--- src/rtl/tow_bot_player.sv ---
// tow_bot_player: automated tug-of-war opponent pressing after a pseudo-random reaction delay
module tow_bot_player #(
  parameter int         DLY_W       = 8,
  parameter int         HOLD_CYCLES = 25,
  parameter logic [7:0] LFSR_SEED   = 8'hA5
) (
  input  logic             clk_i,
  input  logic             rst_ni,
  input  logic             enable_i,
  input  logic             cue_i,
  input  logic [DLY_W-1:0] min_dly_i,
  input  logic [DLY_W-1:0] rnd_mask_i,
  input  logic             false_start_i,
  output logic             press_o,
  output logic             aborted_o,
  output logic             busy_o,
  output logic [7:0]       press_cnt_o
);
  typedef enum logic [2:0] {IDLE, ARMED, REACT, PRESS, RELEASE} state_t;
  state_t           state_q, state_d;
  logic [DLY_W-1:0] cnt_q, cnt_d;
  logic [7:0]       lfsr_q, press_cnt_q, press_cnt_d;
  logic             cue_q, aborted_q, aborted_d;
  logic             rise;
  logic [DLY_W:0]   sum;
  logic [DLY_W-1:0] dly;
  assign rise        = cue_i & ~cue_q;
  assign sum         = {1'b0, min_dly_i} + {1'b0, DLY_W'(lfsr_q) & rnd_mask_i};
  assign dly         = sum[DLY_W] ? '1 : sum[DLY_W-1:0];
  assign press_o     = state_q == PRESS;
  assign busy_o      = state_q == REACT || state_q == PRESS || state_q == RELEASE;
  assign aborted_o   = aborted_q;
  assign press_cnt_o = press_cnt_q;
  // State, shared counter (false-start count / reaction countdown / hold), LFSR and cue history
  always_ff @(posedge clk_i or negedge rst_ni) begin
    if (!rst_ni) begin
      state_q     <= IDLE;
      cnt_q       <= '0;
      lfsr_q      <= LFSR_SEED;
      cue_q       <= 1'b0;
      aborted_q   <= 1'b0;
      press_cnt_q <= '0;
    end else begin
      state_q     <= state_d;
      cnt_q       <= cnt_d;
      lfsr_q      <= {lfsr_q[6:0], lfsr_q[7] ^ lfsr_q[5] ^ lfsr_q[4] ^ lfsr_q[3]};
      cue_q       <= cue_i;
      aborted_q   <= aborted_d;
      press_cnt_q <= press_cnt_d;
    end
  end
  // Next state: a zero delay jumps straight to PRESS so the press lands one cycle after the rise
  always_comb begin
    state_d     = state_q;
    cnt_d       = cnt_q;
    aborted_d   = 1'b0;
    press_cnt_d = press_cnt_q;
    if (!enable_i) state_d = IDLE;
    else begin
      case (state_q)
        IDLE: begin
          state_d = cue_i ? IDLE : ARMED;
          cnt_d   = '0;
        end
        ARMED: begin
          if (rise) begin
            state_d = (dly == '0) ? PRESS : REACT;
            cnt_d   = (dly == '0) ? '0 : dly - DLY_W'(1);
          end else if (false_start_i && cnt_q == min_dly_i) begin
            state_d = PRESS;
            cnt_d   = '0;
          end else cnt_d = cnt_q + DLY_W'(1);
        end
        REACT: begin
          if (!cue_i) begin
            state_d   = ARMED;
            cnt_d     = '0;
            aborted_d = 1'b1;
          end else if (cnt_q == '0) state_d = PRESS;
          else cnt_d = cnt_q - DLY_W'(1);
        end
        PRESS: begin
          if (cnt_q == DLY_W'(HOLD_CYCLES - 1)) begin
            state_d     = RELEASE;
            press_cnt_d = press_cnt_q + 8'd1;
          end else cnt_d = cnt_q + DLY_W'(1);
        end
        RELEASE: begin
          state_d = cue_i ? RELEASE : ARMED;
          cnt_d   = '0;
        end
        default: state_d = IDLE;
      endcase
    end
  end
endmodule
--- config.mk ---
export PLATFORM = asap7
export DESIGN_NAME = tow_bot_player
export DESIGN_NICKNAME = d
export VERILOG_FILES = /design/src/rtl/tow_bot_player.sv
export SDC_FILE = /design/constraint.sdc
export NUM_CORES = 1
export LEC_CHECK = 0
export ABC_CLOCK_PERIOD_IN_PS = 950
export BUFFER_PORTS_ARGS = -buffer_cell BUFx2_ASAP7_75t_R
export CORE_ASPECT_RATIO = 0.6
export CORE_MARGIN = 3
export CORE_UTILIZATION = 46
export CORNER = WC
export CTS_CLUSTER_SIZE = 16
export DETAILED_ROUTE_END_ITERATION = 7
export MAX_ROUTING_LAYER = M5
export PLACE_DENSITY = 0.78
export SLEW_MARGIN = 20
export SYNTH_ARGS = -nofsm -noshare
export SYNTH_HDL_FRONTEND = slang
export SYNTH_SLANG_ARGS = --single-unit
--- constraint.sdc ---
# times in ps, capacitances in fF
create_clock -name clk_i -period 950 [get_ports clk_i]
set_input_delay 190 -clock clk_i [delete_from_list [all_inputs] [get_ports clk_i]]
set_output_delay 190 -clock clk_i [all_outputs]
set_load 2 [all_outputs]
Word level (Yosys, flattened, before mapping)

Index checks and enable logic that the tools add are counted.

Add/subtract/negate cells: 5
Multipliers: 0
Divide/modulo/power cells: 0
Magnitude comparators: 0
Equal/unequal tests: 11
Shift-type cells: 0
Muxes and demuxes: 21
Bitwise gates (word level): 6
Reduce and logical (&&, ||, !) cells: 11

Operator list:

| operator              | count |
|---|---|
| $mux W8               | 7 |
| $pmux W8 S4           | 1 |
| $mux W3               | 7 |
| $add A8 B1 Y8 const B | 2 |
| $logic_not A8 Y1      | 2 |
| $sub A8 B1 Y8 const B | 2 |
| $pmux W3 S5           | 1 |
| $add A8 B8 Y9         | 1 |
| $and A8 B8 Y8         | 1 |
| $eq A8 B5 Y1 const B  | 1 |
| $eq A8 B8 Y1          | 1 |
| $eq A3 B2 Y1 const B  | 2 |
| $reduce_and A3 Y1     | 2 |
| $mux W1               | 5 |
| $ne A4 B3 Y1 const B  | 1 |
| $ne A4 B4 Y1 const B  | 1 |
| $reduce_and A4 Y1     | 1 |
| $reduce_bool A4 Y1    | 1 |
| $eq A3 B1 Y1 const B  | 1 |
| $eq A3 B3 Y1 const B  | 1 |
| $logic_not A3 Y1      | 1 |
| $ne A3 B2 Y1 const B  | 1 |
| $ne A3 B3 Y1 const B  | 1 |
| $xor A1 B1 Y1         | 3 |
| 6 further kinds       | 7 |

Flip-flop bits (word level): 29
Bits in latches: 0
RAM bits: 0
ROM bits: 0
Input port bits: 21
Output and inout bits: 11
Logic and storage cells: 60
Memories: 0

Logic depth before layout (Yosys ltp)

Gate-level depths: netlist of the first run.

Depth after elaboration: 8
Gate-level depth with buffers: 13
Gate-level depth less buffers: 11

Worst setup path after synthesis of the first run

No wires, ideal clock.

Kind: input to register
Start point: input port min_dly_i[0]
End point: register state_q[0]
Library setup time: 33.3 ps
Data arrival time: 719.9 ps
Required time: 916.7 ps
Path slack: 196.9 ps
Stages on the path: 12
Path buffers: 2
Cells stage by stage: AND3x1 -> BUFx3 -> FAx1 -> INVx1 -> OR4x1 -> AND2x2 -> OR5x1 -> NAND2x1 -> AND5x1 -> AND3x1 -> OA211x2 -> BUFx2

Longest elaborated chain between the ends: 7
Elaborated cells on any way between the ends: 11
Classes of those cells: add/sub (1); eq/ne (2); mux (5); reduce/logical (3)

Ends and longest elaborated chain:

| what                 | line | source |
|---|---|---|
| start, declared      | 11   | `input logic [DLY_W-1:0] min_dly_i,` |
| $add A8 B8 Y9        | 28   | `assign sum = {1'b0, min_dly_i} + {1'b0, DLY_W'(lfsr_q) & rnd_mask_i};` |
| $mux W8              | 29   | `assign dly = sum[DLY_W] ? '1 : sum[DLY_W-1:0];` |
| $logic_not A8 Y1     | 67   | `state_d = (dly == '0) ? PRESS : REACT;` |
| $mux W1              | 67   |  |
| $mux W3              | 66   | `if (rise) begin` |
| $pmux W3 S5          | 60   | `case (state_q)` |
| $mux W3              | 58   | `if (!enable_i) state_d = IDLE;` |
| end signal, assigned | 44   | `state_q <= state_d;` |
| end, declared        | 20   | `state_t state_q, state_d;` |

Parallel ways exist; a longest one is shown, timed or not.
A chain may end at the register's enable or synchronous reset.

Final worst setup path of the first run

Start point: input port min_dly_i[0]
End point: register cnt_q[0]

Longest elaborated chain between the ends: 6
Elaborated cells on any way between the ends: 10
Classes of those cells: add/sub (2); eq/ne (1); mux (5); reduce/logical (2)

Ends and longest elaborated chain:

| what                                                     | line | source |
|---|---|---|
| $add A8 B8 Y9                                            | 28   |  |
| $mux W8                                                  | 29   |  |
| $sub A8 B1 Y8 / $logic_not A8 Y1 (equally long branches) | 68   | `cnt_d = (dly == '0) ? '0 : dly - DLY_W'(1);` |
| $mux W8                                                  | 68   |  |
| $mux W8 (*)                                              | 66   |  |
| $pmux W8 S4 (*)                                          | 60   |  |
| end signal, assigned                                     | 45   | `cnt_q <= cnt_d;` |
| end, declared                                            | 21   | `logic [DLY_W-1:0] cnt_q, cnt_d;` |

Every way passes the cells marked *; elsewhere a longest branch is shown, timed or not.

==> results of run 1 <==
==> cells in the final DEF, fill, tap and decap left out, drive strengths merged, types with 6 or more instances in the layout <==
cell	netlist	layout
INV	41	41
BUF	9	41
DFFASRHQN	29	29
TIEHI	1	29
AO21	27	27
AND2	24	24
XNOR2	19	19
AND3	16	16
XOR2	15	15
OA21	15	15
OR3	13	13
OAI21	12	12
AO221	8	8
NAND2	8	8
NOR2	6	6
==> state kept, by name, summed over array words and instances (netlist names) <==
| register | flops |
|---|---|
| cue_q | 1 |
| state_q | 3 |
| press_cnt_o | 8 |
| lfsr_q | 8 |
| cnt_q | 8 |
| aborted_o | 1 |
==> cells in the mapped netlist, types with 3 or more instances <==
cell          n  area, µm²
INVx1        37       1.62
DFFASRHQNx1  29       11.0
AO21x1       27       2.36
AND2x2       24       2.10
XNOR2x2      18       2.89
AND3x1       15       1.31
OA21x2       15       1.53
XOR2x2       15       2.41
OR3x1        13       1.14
OAI21x1      12       1.40
AO221x1       8       1.17
NAND2x1       8      0.700
NOR2x1        6      0.525
BUFx2         5      0.365
OA211x2       5      0.583
AOI221x1      4      0.816
INVx2         4      0.233
OR2x2         4      0.350
AND4x1        3      0.306
AO211x2       3      0.700
AO32x1        3      0.350
AOI21x1       3      0.350
BUFx3         3      0.262
MAJx2         3      0.394
OR4x1         3      0.306
==> worst min path at each step <==
stage                           to
2_1_floorplan  lfsr_q[3]$_DFF_PN0_
3_3_place_gp   lfsr_q[3]$_DFF_PN0_
3_5_place_dp   lfsr_q[3]$_DFF_PN0_
4_1_cts        lfsr_q[3]$_DFF_PN0_
5_1_grt        lfsr_q[3]$_DFF_PN0_
6_report       lfsr_q[7]$_DFF_PN1_
==> worst max-delay path: stages <==
cell	delay (ps)
BUFx2	32
AND3x1	58
FAx1	74
INVx1	32
OR4x1	70
AND2x2	41
OR5x1	83
AO21x1	51
OR4x1	66
OA21x2	49
AO221x1	46
==> layout make-up <==
type	count	area, µm²
clock buffers	7	0.758
fillers	426	32.7
inverters	41	1.85
multi-input cells	206	23.8
flip-flops and latches	29	11.0
well taps	48	1.40
tie cells	29	1.27
repair buffers	34	2.51
==> cells by family after synthesis <==
| kind of cell | share of synthesized area |
|---|---|
| AO/OA/AOI/OAI | 0.274 |
| AND/OR/NAND/NOR | 0.200 |
| buffers and inverters | 0.0701 |
| XOR/XNOR | 0.146 |
| flip-flops | 0.293 |
| adder cells (fa/ha/maj) | 0.0160 |
| other | 0.00117 |
==> routing by layer <==
metal | vias up | track usage | share of wire
M4 | 25 | 0.0247 | 0.17
M5 | 0 | 0.0147 | 0.037
M1 | 1084 | - | -
M2 | 1493 | 0.104 | 0.39
M7 | - | - | 0
M3 | 194 | 0.0642 | 0.40
M6 | 0 | - | 0
==> report_power, final <==
group / switching [mW] / total [mW] / internal, mW
Sequential: 0.00923 / 0.0374 / 0.0281
Clock: 0.00911 / 0.0201 / 0.0110
Combinational: 0.0306 / 0.0659 / 0.0350
Total: 0.0489 / 0.123 / 0.0741
==> key figures, run 1 <==
Synthesis
  • Post-Syn Area: 37.5 µm²
  • Sequential-to-total area share from yosys stat: 0.293
  • Top_reg_cell synth: DFFASRHQNx1
  • Distinct cells, synth: 37
  • Ys Warns: 1
  • FFs w/ async S/R, synth: 1.00
  • Post-Synthesis Cells: roughly 290
  • Seq cells post-synth: 29
  • Syn avg cell area: 0.131 µm²

Worst setup path
  • Reg2Reg Setup Slack: 241 ps
  • CP endpoint kind: flip-flop
  • Crit path max fanout: 5
  • Startpoint Class: input pin
  • CP Data Arrival Time: 793 ps
  • Origin of the critical flop-to-flop path: lfsr_q[0]$_DFF_PN1_
  • CP startpoint: min_dly_i[0]
  • FF-to-FF End: cnt_q[0]$_DFFE_PN0P_
  • Critical path type: input pin to flip-flop
  • Worst r2r path cells: 11
  • Worst Setup EP: cnt_q[0]$_DFFE_PN0P_
  • Critical Path RT: 1019 ps

Floorplanning
  • Die Area: 229 µm²
  • CORE AREA: 75.2 µm²
  • Die W: 17.6 µm
  • Die height: roughly 13 µm
  • Ports: 32
  • Site Rows: 24
  • Starting Density: 0.498

CTS
  • Clock Latency Late Sink: 77 ps
  • Clk pin slew, worst setup/hold paths: about 28 ps
  • CTS buffer count: 5
  • CTS Hold Buffers Added: 0
  • CTS root buffer: BUFx4
  • Clock tree buffer depth: 2
  • Postcts setup bufs: 0
  • H-tree Lvls: 2
  • CTS Sinks: 29
  • CTS tree: built
  • CTS resizes: 0

Route
  • Final ANT Viol Nets: 0
  • Detail Route M3 WL: between 300 and 400 µm
  • Initial DRC Count: 84
  • DR WL/cell: 1.99 µm
  • Number of vias per cell: between 7 and 8
  • First drt pass iteration count: 4
  • Wl on M2: 304 µm
  • DR WL M4: 135 µm
  • Drt drc: 0
  • Total wire length: 786 µm
  • Vias: 2796

Placement
  • Inst Count DP: 387
  • Post-Place Cell Area: between 40 and 50 µm²
  • RePlAce Congestion: 0.586
  • Post-DP HPWL: ~670 µm
  • Pre-CTS WS: 148 ps
  • IO Port Bufs: 31

STA
  • Final Cycle Share: 0.763
  • Worst Skew: 4.25 ps
  • Max Fclk: 1.38 GHz
  • Final Max Slew Viols: 0
  • Min Tclk post-route: 725 ps
  • Hold Vio Cnt, Final: 0
  • Unrepaired setup endpoints after global routing: false
  • PnR worst setup slack: ~230 ps
  • Slew @ Worst Pin: roughly 130 ps
  • Total Neg Setup Slack: 0 ps
  • Hold slack: just under 80 ps
  • Final setup violation count: 0
  • Worst rel slew slack: 0.585

Cells and area
  • Final Cell Area: 42.6 µm²
  • Antenna cells: 0
  • Area growth from synthesis to layout: 13.7%
  • Final core utilization: 0.566
  • Layout cell share with drive strength beyond 1: 0.396
  • Post-layout nets: about 370
  • Fin cells: 394

Global routing
  • Total routing usage reported by global routing: 0.0546
  • First-pass GRT wire length: 1.22 mm
  • Final global-route overflow total: 0
  • Vias in the first global route: 2451
  • Largest net degree at the start of global routing: 19

Min path
  • Hold depth: 1
  • Hold crit path type: flip-flop to flip-flop
  • Hold Crit Start: lfsr_q[6]$_DFF_PN0_

Power and ir drop
  • Max VDD drop: 0.781 mV
  • LEAKAGE: 426 nW
  • Total Power Consumption: 0.123 mW
  • Power Density: 2900 nW/µm²

Status
  • Status: completed

Run
  • Max-cap viol count: 0
(Power assumes the default switching activity.)
==> run 2, diff against run 1 <==
ABC_CLOCK_PERIOD_IN_PS = 670   (was 950)
clock period = 670 ps   (was 950 ps; I/O delays follow)
==> run 2 against run 1 <==
Effect of this change: cell count rose by 5.8%; flip-flop and latch count did not move; sequential power rose by 31%; die area did not move; setup slack got worse by 200 ps; sequential share of layout area fell by 1.0 points; via count rose by 3.5%; register-to-register slack got worse by 220 ps; critical path type is now flip-flop to flip-flop; critical endpoint unchanged.
==> key figures, run 2 (synthesis gave the netlist of run 1 again) <==
Power and ir drop
  • Max VDD drop: 1.29 mV (+65%)
  • Total Power Consumption: 0.181 mW (+46%)
  • Power Density: 4070 nW/µm² (+40%)
  • LEAKAGE: 461 nW (+8.1%)

Worst setup path
  • Startpoint Class: flip-flop
  • Critical Path RT: 741 ps (-277 ps)
  • CP Data Arrival Time: 721 ps (-73 ps)
  • Crit-path slowest cell: DFFASRHQNx1
  • Worst path most repeated cell: OR4x1
  • CP endpoint kind: flip-flop
  • Critical path type: flip-flop to flip-flop
  • CP max stage delay: 104 ps (+21 ps)
  • Crit path cell chain: INVx2 > AND3x4 > FAx1 > INVx1 > OR4x1 > AND2x2 > OR5x1 > AO21x2 > OR4x1 > OA21x2 > AO221x1
  • Crit path max fanout: 5 (unchanged)

Run
  • Max-cap viol count: 0 (unchanged)

Cells and area
  • Layout cell share with drive strength beyond 1: 0.439 (+0.0431)
  • Fin cells: 417 (+5.8%)
  • Commonest non-fill, non-tap cell in the layout: BUFx2
  • Most frequent cells in the layout: BUFx2, INVx1, DFFASRHQNx1, TIEHIx1, AO21x1
  • Antenna cells: 0 (unchanged)
  • Fill cell count: 416 (-2.3%)
  • Post-layout nets: 390 (+6.0%)
  • Area growth from synthesis to layout: 18.5%

STA
  • Worst Skew: 4.92 ps (+0.669 ps)
  • Worst rel slew slack: 0.390 (-0.195)
  • Unrepaired setup endpoints after global routing: false
  • Max Fclk: 1.54 GHz
  • Final Max Slew Viols: 0 (unchanged)
  • Final Cycle Share: 0.969
  • Slew @ Worst Pin: 195 ps (+62.4 ps)
  • PnR worst setup slack: 20.6 ps (-205 ps)
  • Min Tclk post-route: roughly 650 ps
  • Final setup violation count: 0 (unchanged)
  • Hold Vio Cnt, Final: 0 (unchanged)

Global routing
  • Vias in the first global route: 2595 (+5.9%)
  • First-pass GRT wire length: 1.29 mm (+5.0%)
  • Largest net degree at the start of global routing: 17 (-2)
  • Total routing usage reported by global routing: 0.0574 (+0.00272)
  • Final global-route overflow total: 0 (unchanged)

CTS
  • H-tree Lvls: 2 (unchanged)
  • Clk pin slew, worst setup/hold paths: 31 ps (+3 ps)
  • Clock Latency Late Sink: 79 ps (+2 ps)
  • CTS Sinks: 29 (unchanged)
  • CTS Hold Buffers Added: 0 (unchanged)
  • CTS root buffer: BUFx4
  • CTS buffer count: 5 (unchanged)
  • CTS tree: built
  • Clock tree buffer depth: 2 (unchanged)

Floorplanning
  • Die height: 13.0 µm (unchanged)
  • Starting Density: 0.498 (unchanged)
  • Site Rows: 24 (unchanged)
  • Ports: 32 (unchanged)
  • CORE AREA: 75.2 µm² (unchanged)
  • Die W: 17.6 µm (unchanged)
  • Die Area: 229 µm² (unchanged)

Route
  • Vias: 2894 (+3.5%)
  • Initial DRC Count: 106 (+26%)
  • Top routing layer used: M5
  • Drt drc: 0 (unchanged)
  • Number of vias per cell: 6.94 (-2.2%)
  • Detail Route M3 WL: 331 µm (+4.7%)
  • Final ANT Viol Nets: 0 (unchanged)
  • Wl on M2: 333 µm (+9.5%)
  • Total wire length: 820 µm (+4.3%)
  • DR WL/cell: 1.97 µm (-1.4%)
  • First drt pass iteration count: 4 (unchanged)
  • DR WL M4: 126 µm (-6.7%)

Placement
  • Post-DP HPWL: 684 µm (+2.0%)
  • Inst Count DP: 407 (+5.2%)
  • Pre-CTS WS: -32.6 ps (-180 ps)
  • IO Port Bufs: 31 (unchanged)
  • RePlAce Congestion: 0.599 (+2.3%)

Min path
  • Hold crit path type: input pin to flip-flop

Status
  • Status: completed
[run 2: worst paths after layout]
| path | startpoint | end | slack [ps] | cells after the start |
|---|---|---|---|---|
| worst min-delay path | cue_i | cue_q$_DFF_PN0_ | 63 | 1 |
| worst max-delay path | lfsr_q[0]$_DFF_PN1_ | cnt_q[0]$_DFFE_PN0P_ | 21 | 11 |
| max in group asynchronous | rst_ni | cnt_q[5]$_DFFE_PN0P_ | 475 | 2 |
| worst min register to register | lfsr_q[2]$_DFF_PN1_ | lfsr_q[3]$_DFF_PN0_ | 78 | 1 |
| worst max register to register | lfsr_q[0]$_DFF_PN1_ | cnt_q[0]$_DFFE_PN0P_ | 21 | 11 |
| min in group asynchronous | rst_ni | state_q[1]$_DFFE_PN0P_ | 66 | 1 |
[run 2: where the power goes]
part	switching, mW	total [mW]	leakage [nW]	internal, mW
sequential	0.00895	0.0489	62.0	0.0398
combinational	0.0489	0.101	385	0.0519
clock	0.0151	0.0306	14.0	0.0155
[run 2: metrics by stage]
step	hold WS, ps	TNS [ps]	utilization	cell area, µm²
after floorplan	74.2	-22.4	-	38.7
after global placement	77.1	-42.6	0.575	43.2
after detailed placement	77.7	-155	0.575	43.2
after CTS	60.9	0	0.586	44.1
after global routing	57.6	0	0.590	44.4
final	63.5	0	0.590	44.4
[run 2: area by class of cell]
cell class	count	area, µm²	area share
timing repair buffer	56	4.08	0.0920
tie	29	1.27	0.0286
clock inverter	2	0.160	0.00361
inverter	41	1.85	0.0417
tap	48	1.40	0.0315
multi-input combinational	206	23.9	0.539
sequential	29	11.0	0.248
clock buffer	6	0.685	0.0154
[run 2: timing repair]
| item | CTS | global route |
|---|---|---|
| setup endpoints to repair | 0 | 6 |
| setup buffers | 0 | 2 |
| gates resized for setup | 0 | 3 |
[run 2: worst max-delay path: cells and delay by family (launching register included)]
| family | cells | cell delay (ps) |
|---|---|---|
| adder cells (fa/ha/maj) | 1 | 62 |
| flip-flops | 1 | 104 |
| AND/OR/NAND/NOR | 5 | 275 |
| AO/OA/AOI/OAI | 3 | 144 |
| buffers and inverters | 2 | 54 |
[run 2: metal layers]
metal	up-vias	global-route usage
M7	-	-
M6	0	-
M5	0	0.0132
M4	23	0.0262
M3	189	0.0709
M2	1553	0.107
M1	1129	-
==> run 3, diff against run 2 <==
GPL_TIMING_DRIVEN = 0   (was unset)
RECOVER_POWER = 25   (was unset)
==> run 3 against run 2 <==
Effect of this change: die area unchanged; highest routed layer unchanged; clock skew fell by 0.23 ps; global-route usage grew 0.12 points; register-to-register slack worse by 11 ps; largest cell class unchanged; hold slack hardly changed; critical path depth did not move; cell area down 1.2%; setup slack worse by 11 ps.
==> key figures, run 3 (synthesis gave the netlist of run 1 again) <==
Status
  • Status: completed

Worst setup path
  • Crit-path slowest cell: DFFASRHQNx1
  • Buffers and inverters on the worst path: 2 (unchanged)
  • Crit path max fanout: 5 (unchanged)
  • Crit path cell chain: INVx2 > AND3x4 > FAx1 > INVx1 > OR4x1 > AND2x4 > OR5x1 > AO21x2 > OR4x1 > OA21x2 > AO221x1
  • CP max stage delay: 107 ps (+3 ps)
  • Critical Path RT: 743 ps (+2 ps)
  • Critical path type: flip-flop to flip-flop
  • CP endpoint kind: flip-flop
  • Cell family with most CP delay: simple AND/OR/NAND/NOR gates
  • Worst path most repeated cell: OR4x1
  • Startpoint Class: flip-flop
  • CP Data Arrival Time: 734 ps (+13 ps)

Power and ir drop
  • Combinational Power Share: 0.551 (-0.009)
  • Sw Ratio: 0.402 (-0.00157)
  • Max VDD drop: 0.989 mV (-23%)
  • P_sw: 0.0733 mW (+0.50%)
  • Total Power Consumption: 0.182 mW (+0.89%)
  • Clk pwr share: 0.176 (+0.006)
  • Power Density: 4160 nW/µm² (+2.1%)
  • LEAKAGE: 457 nW (-0.90%)
  • Seq pwr share: 0.273 (+0.003)
  • Cell-internal power: 0.109 mW (+1.2%)

Run
  • Max-cap viol count: 0 (unchanged)

Global routing
  • Final global-route overflow total: 0 (unchanged)
  • Total routing usage reported by global routing: 0.0586 (+0.00119)
  • Vias in the first global route: 2624 (+1.1%)
  • First-pass GRT wire length: 1.32 mm (+2.5%)
  • Largest net degree at the start of global routing: 30 (+13)

Min path
  • Hold crit path type: input pin to flip-flop

STA
  • Final Max Slew Viols: 0 (unchanged)
  • Slew @ Worst Pin: 219 ps (+24.0 ps)
  • Worst Skew: 4.69 ps (-0.231 ps)
  • Unrepaired setup endpoints after global routing: true
  • Hold Vio Cnt, Final: 0 (unchanged)
  • Min Tclk post-route: 661 ps (+11.4 ps)
  • Final Cycle Share: 0.986 (+0.0170)
  • Worst rel slew slack: 0.315 (-0.0749)
  • Max Fclk: 1.51 GHz (-1.7%)
  • Final setup violation count: 0 (unchanged)
  • PnR worst setup slack: 9.19 ps (-11.4 ps)

CTS
  • CTS root buffer: BUFx4
  • Clock tree buffer depth: 2 (unchanged)
  • Clk pin slew, worst setup/hold paths: 32 ps (about the same)
  • Clock Latency Late Sink: 80 ps (about the same)
  • CTS tree: built
  • CTS buffer count: 5 (unchanged)
  • CTS Sinks: 29 (unchanged)
  • CTS Hold Buffers Added: 0 (unchanged)
  • H-tree Lvls: 2 (unchanged)

Floorplanning
  • Die W: 17.6 µm (unchanged)
  • CORE AREA: 75.2 µm² (unchanged)
  • Die Area: 229 µm² (unchanged)
  • Ports: 32 (unchanged)
  • Die height: 13.0 µm (unchanged)
  • Starting Density: 0.498 (unchanged)
  • Site Rows: 24 (unchanged)

Route
  • DR WL/cell: 2.00 µm (+2.0%)
  • Initial DRC Count: 114 (+7.5%)
  • Vias: 2814 (-2.8%)
  • Total wire length: 816 µm (-0.49%)
  • Drt drc: 0 (unchanged)
  • DR WL M4: 104 µm (-17%)
  • Final ANT Viol Nets: 0 (unchanged)
  • Detail Route M3 WL: 344 µm (+3.9%)
  • Wl on M2: 335 µm (+0.60%)
  • First drt pass iteration count: 4 (unchanged)
  • Number of vias per cell: 6.91 (-0.38%)

Cells and area
  • Layout cell share with drive strength beyond 1: 0.426 (-0.0128)
  • Area growth from synthesis to layout: 17.1%
  • Antenna cells: 0 (unchanged)
  • Commonest non-fill, non-tap cell in the layout: BUFx2
  • Fill cell count: 415 (-0.24%)
  • Most frequent cells in the layout: BUFx2, INVx1, DFFASRHQNx1, TIEHIx1, AO21x1
  • Post-layout nets: 380 (-2.6%)

Placement
  • RePlAce Congestion: 0.575 (-4.1%)
  • Post-DP HPWL: 659 µm (-3.6%)
  • Pre-CTS WS: -92.8 ps (-60.2 ps)
  • IO Port Bufs: 30 (-3.2%)
[run 3: changes by cell type in the layout (fill, tap and decap cells not counted), sizes merged]
cell  previous run  this run
BUF             62        52
[run 3: worst register-to-register path, stage delays in order, from the launching register on]
cell and delay, ps:
DFFASRHQNx1 107, INVx2 23, AND3x4 42, FAx1 63, INVx1 26, OR4x1 65
AND2x4 38, OR5x1 82, AO21x2 51, OR4x1 57, OA21x2 50, AO221x1 50
[run 3: metal layers]
layer / track usage / share of wire / vias up
M5: 0.0123 / 0.038 / 0
M2: 0.108 / 0.41 / 1530
M4: 0.0259 / 0.13 / 26
M6: - / 0 / 0
M7: - / 0 / -
M3: 0.0750 / 0.42 / 148
M1: - / - / 1110
[run 3: path summary, 6_finish.rpt]
kind / cells after the start / endpoint / startpoint / slack, ps
setup / recovery: 11 / cnt_q[0]$_DFFE_PN0P_ / lfsr_q[0]$_DFF_PN1_ / 9
hold / removal: 1 / cue_q$_DFF_PN0_ / cue_i / 63
setup reg to reg: 11 / cnt_q[0]$_DFFE_PN0P_ / lfsr_q[0]$_DFF_PN1_ / 9
hold reg to reg: 1 / lfsr_q[7]$_DFF_PN1_ / lfsr_q[6]$_DFF_PN0_ / 76
max in group asynchronous: 1 / lfsr_q[7]$_DFF_PN1_ / rst_ni / 475
min in group asynchronous: 1 / cnt_q[3]$_DFFE_PN0P_ / rst_ni / 88
[run 3: stage by stage]
| step | util | instance area (µm²) | hold WS, ps | std cells | setup TNS (ps) |
|---|---|---|---|---|---|
| CTS | 0.578 | 43.5 | 60.7 | 403 | 0 |
| floorplan | - | 38.7 | 74.2 | 314 | -22.4 |
| detailed placement | 0.562 | 42.3 | 76.7 | 392 | -572 |
| finish | 0.583 | 43.9 | 63.4 | 407 | 0 |
| global route | 0.583 | 43.9 | 58.2 | 407 | -19.9 |
| global placement | 0.562 | 42.3 | 76.7 | 392 | -541 |
[run 3: layout make-up]
type	count	area (µm²)	area share
Timing Repair Buffer	39	2.87	0.0655
Clock inverter	2	0.146	0.00332
Inverter	41	1.87	0.0426
Clock buffer	6	0.714	0.0163
Tap cell	48	1.40	0.0319
Multi-Input combinational cell	206	24.0	0.547
Sequential cell	29	11.0	0.251
Tie cell	29	1.27	0.0289
Buffer	7	0.612	0.0140
[run 3: repair_timing]
item,CTS,global route
setup buffers,4,5
pin swaps,6,9
endpoints found under the setup margin,8,6
gates resized for setup,2,3
[run 3: power groups by stage]
| stage | Sequential [mW] | Combinational (mW) | Clock (mW) |
|---|---|---|---|
| finish | 0.0498 | 0.100 | 0.0320 |
| global route | 0.0506 | 0.106 | 0.0342 |
| CTS | 0.0496 | 0.101 | 0.0326 |
| detailed placement | 0.0505 | 0.100 | 0 |
| global placement | 0.0502 | 0.0989 | 0 |
| floorplan | 0.0487 | 0.0862 | 0 |
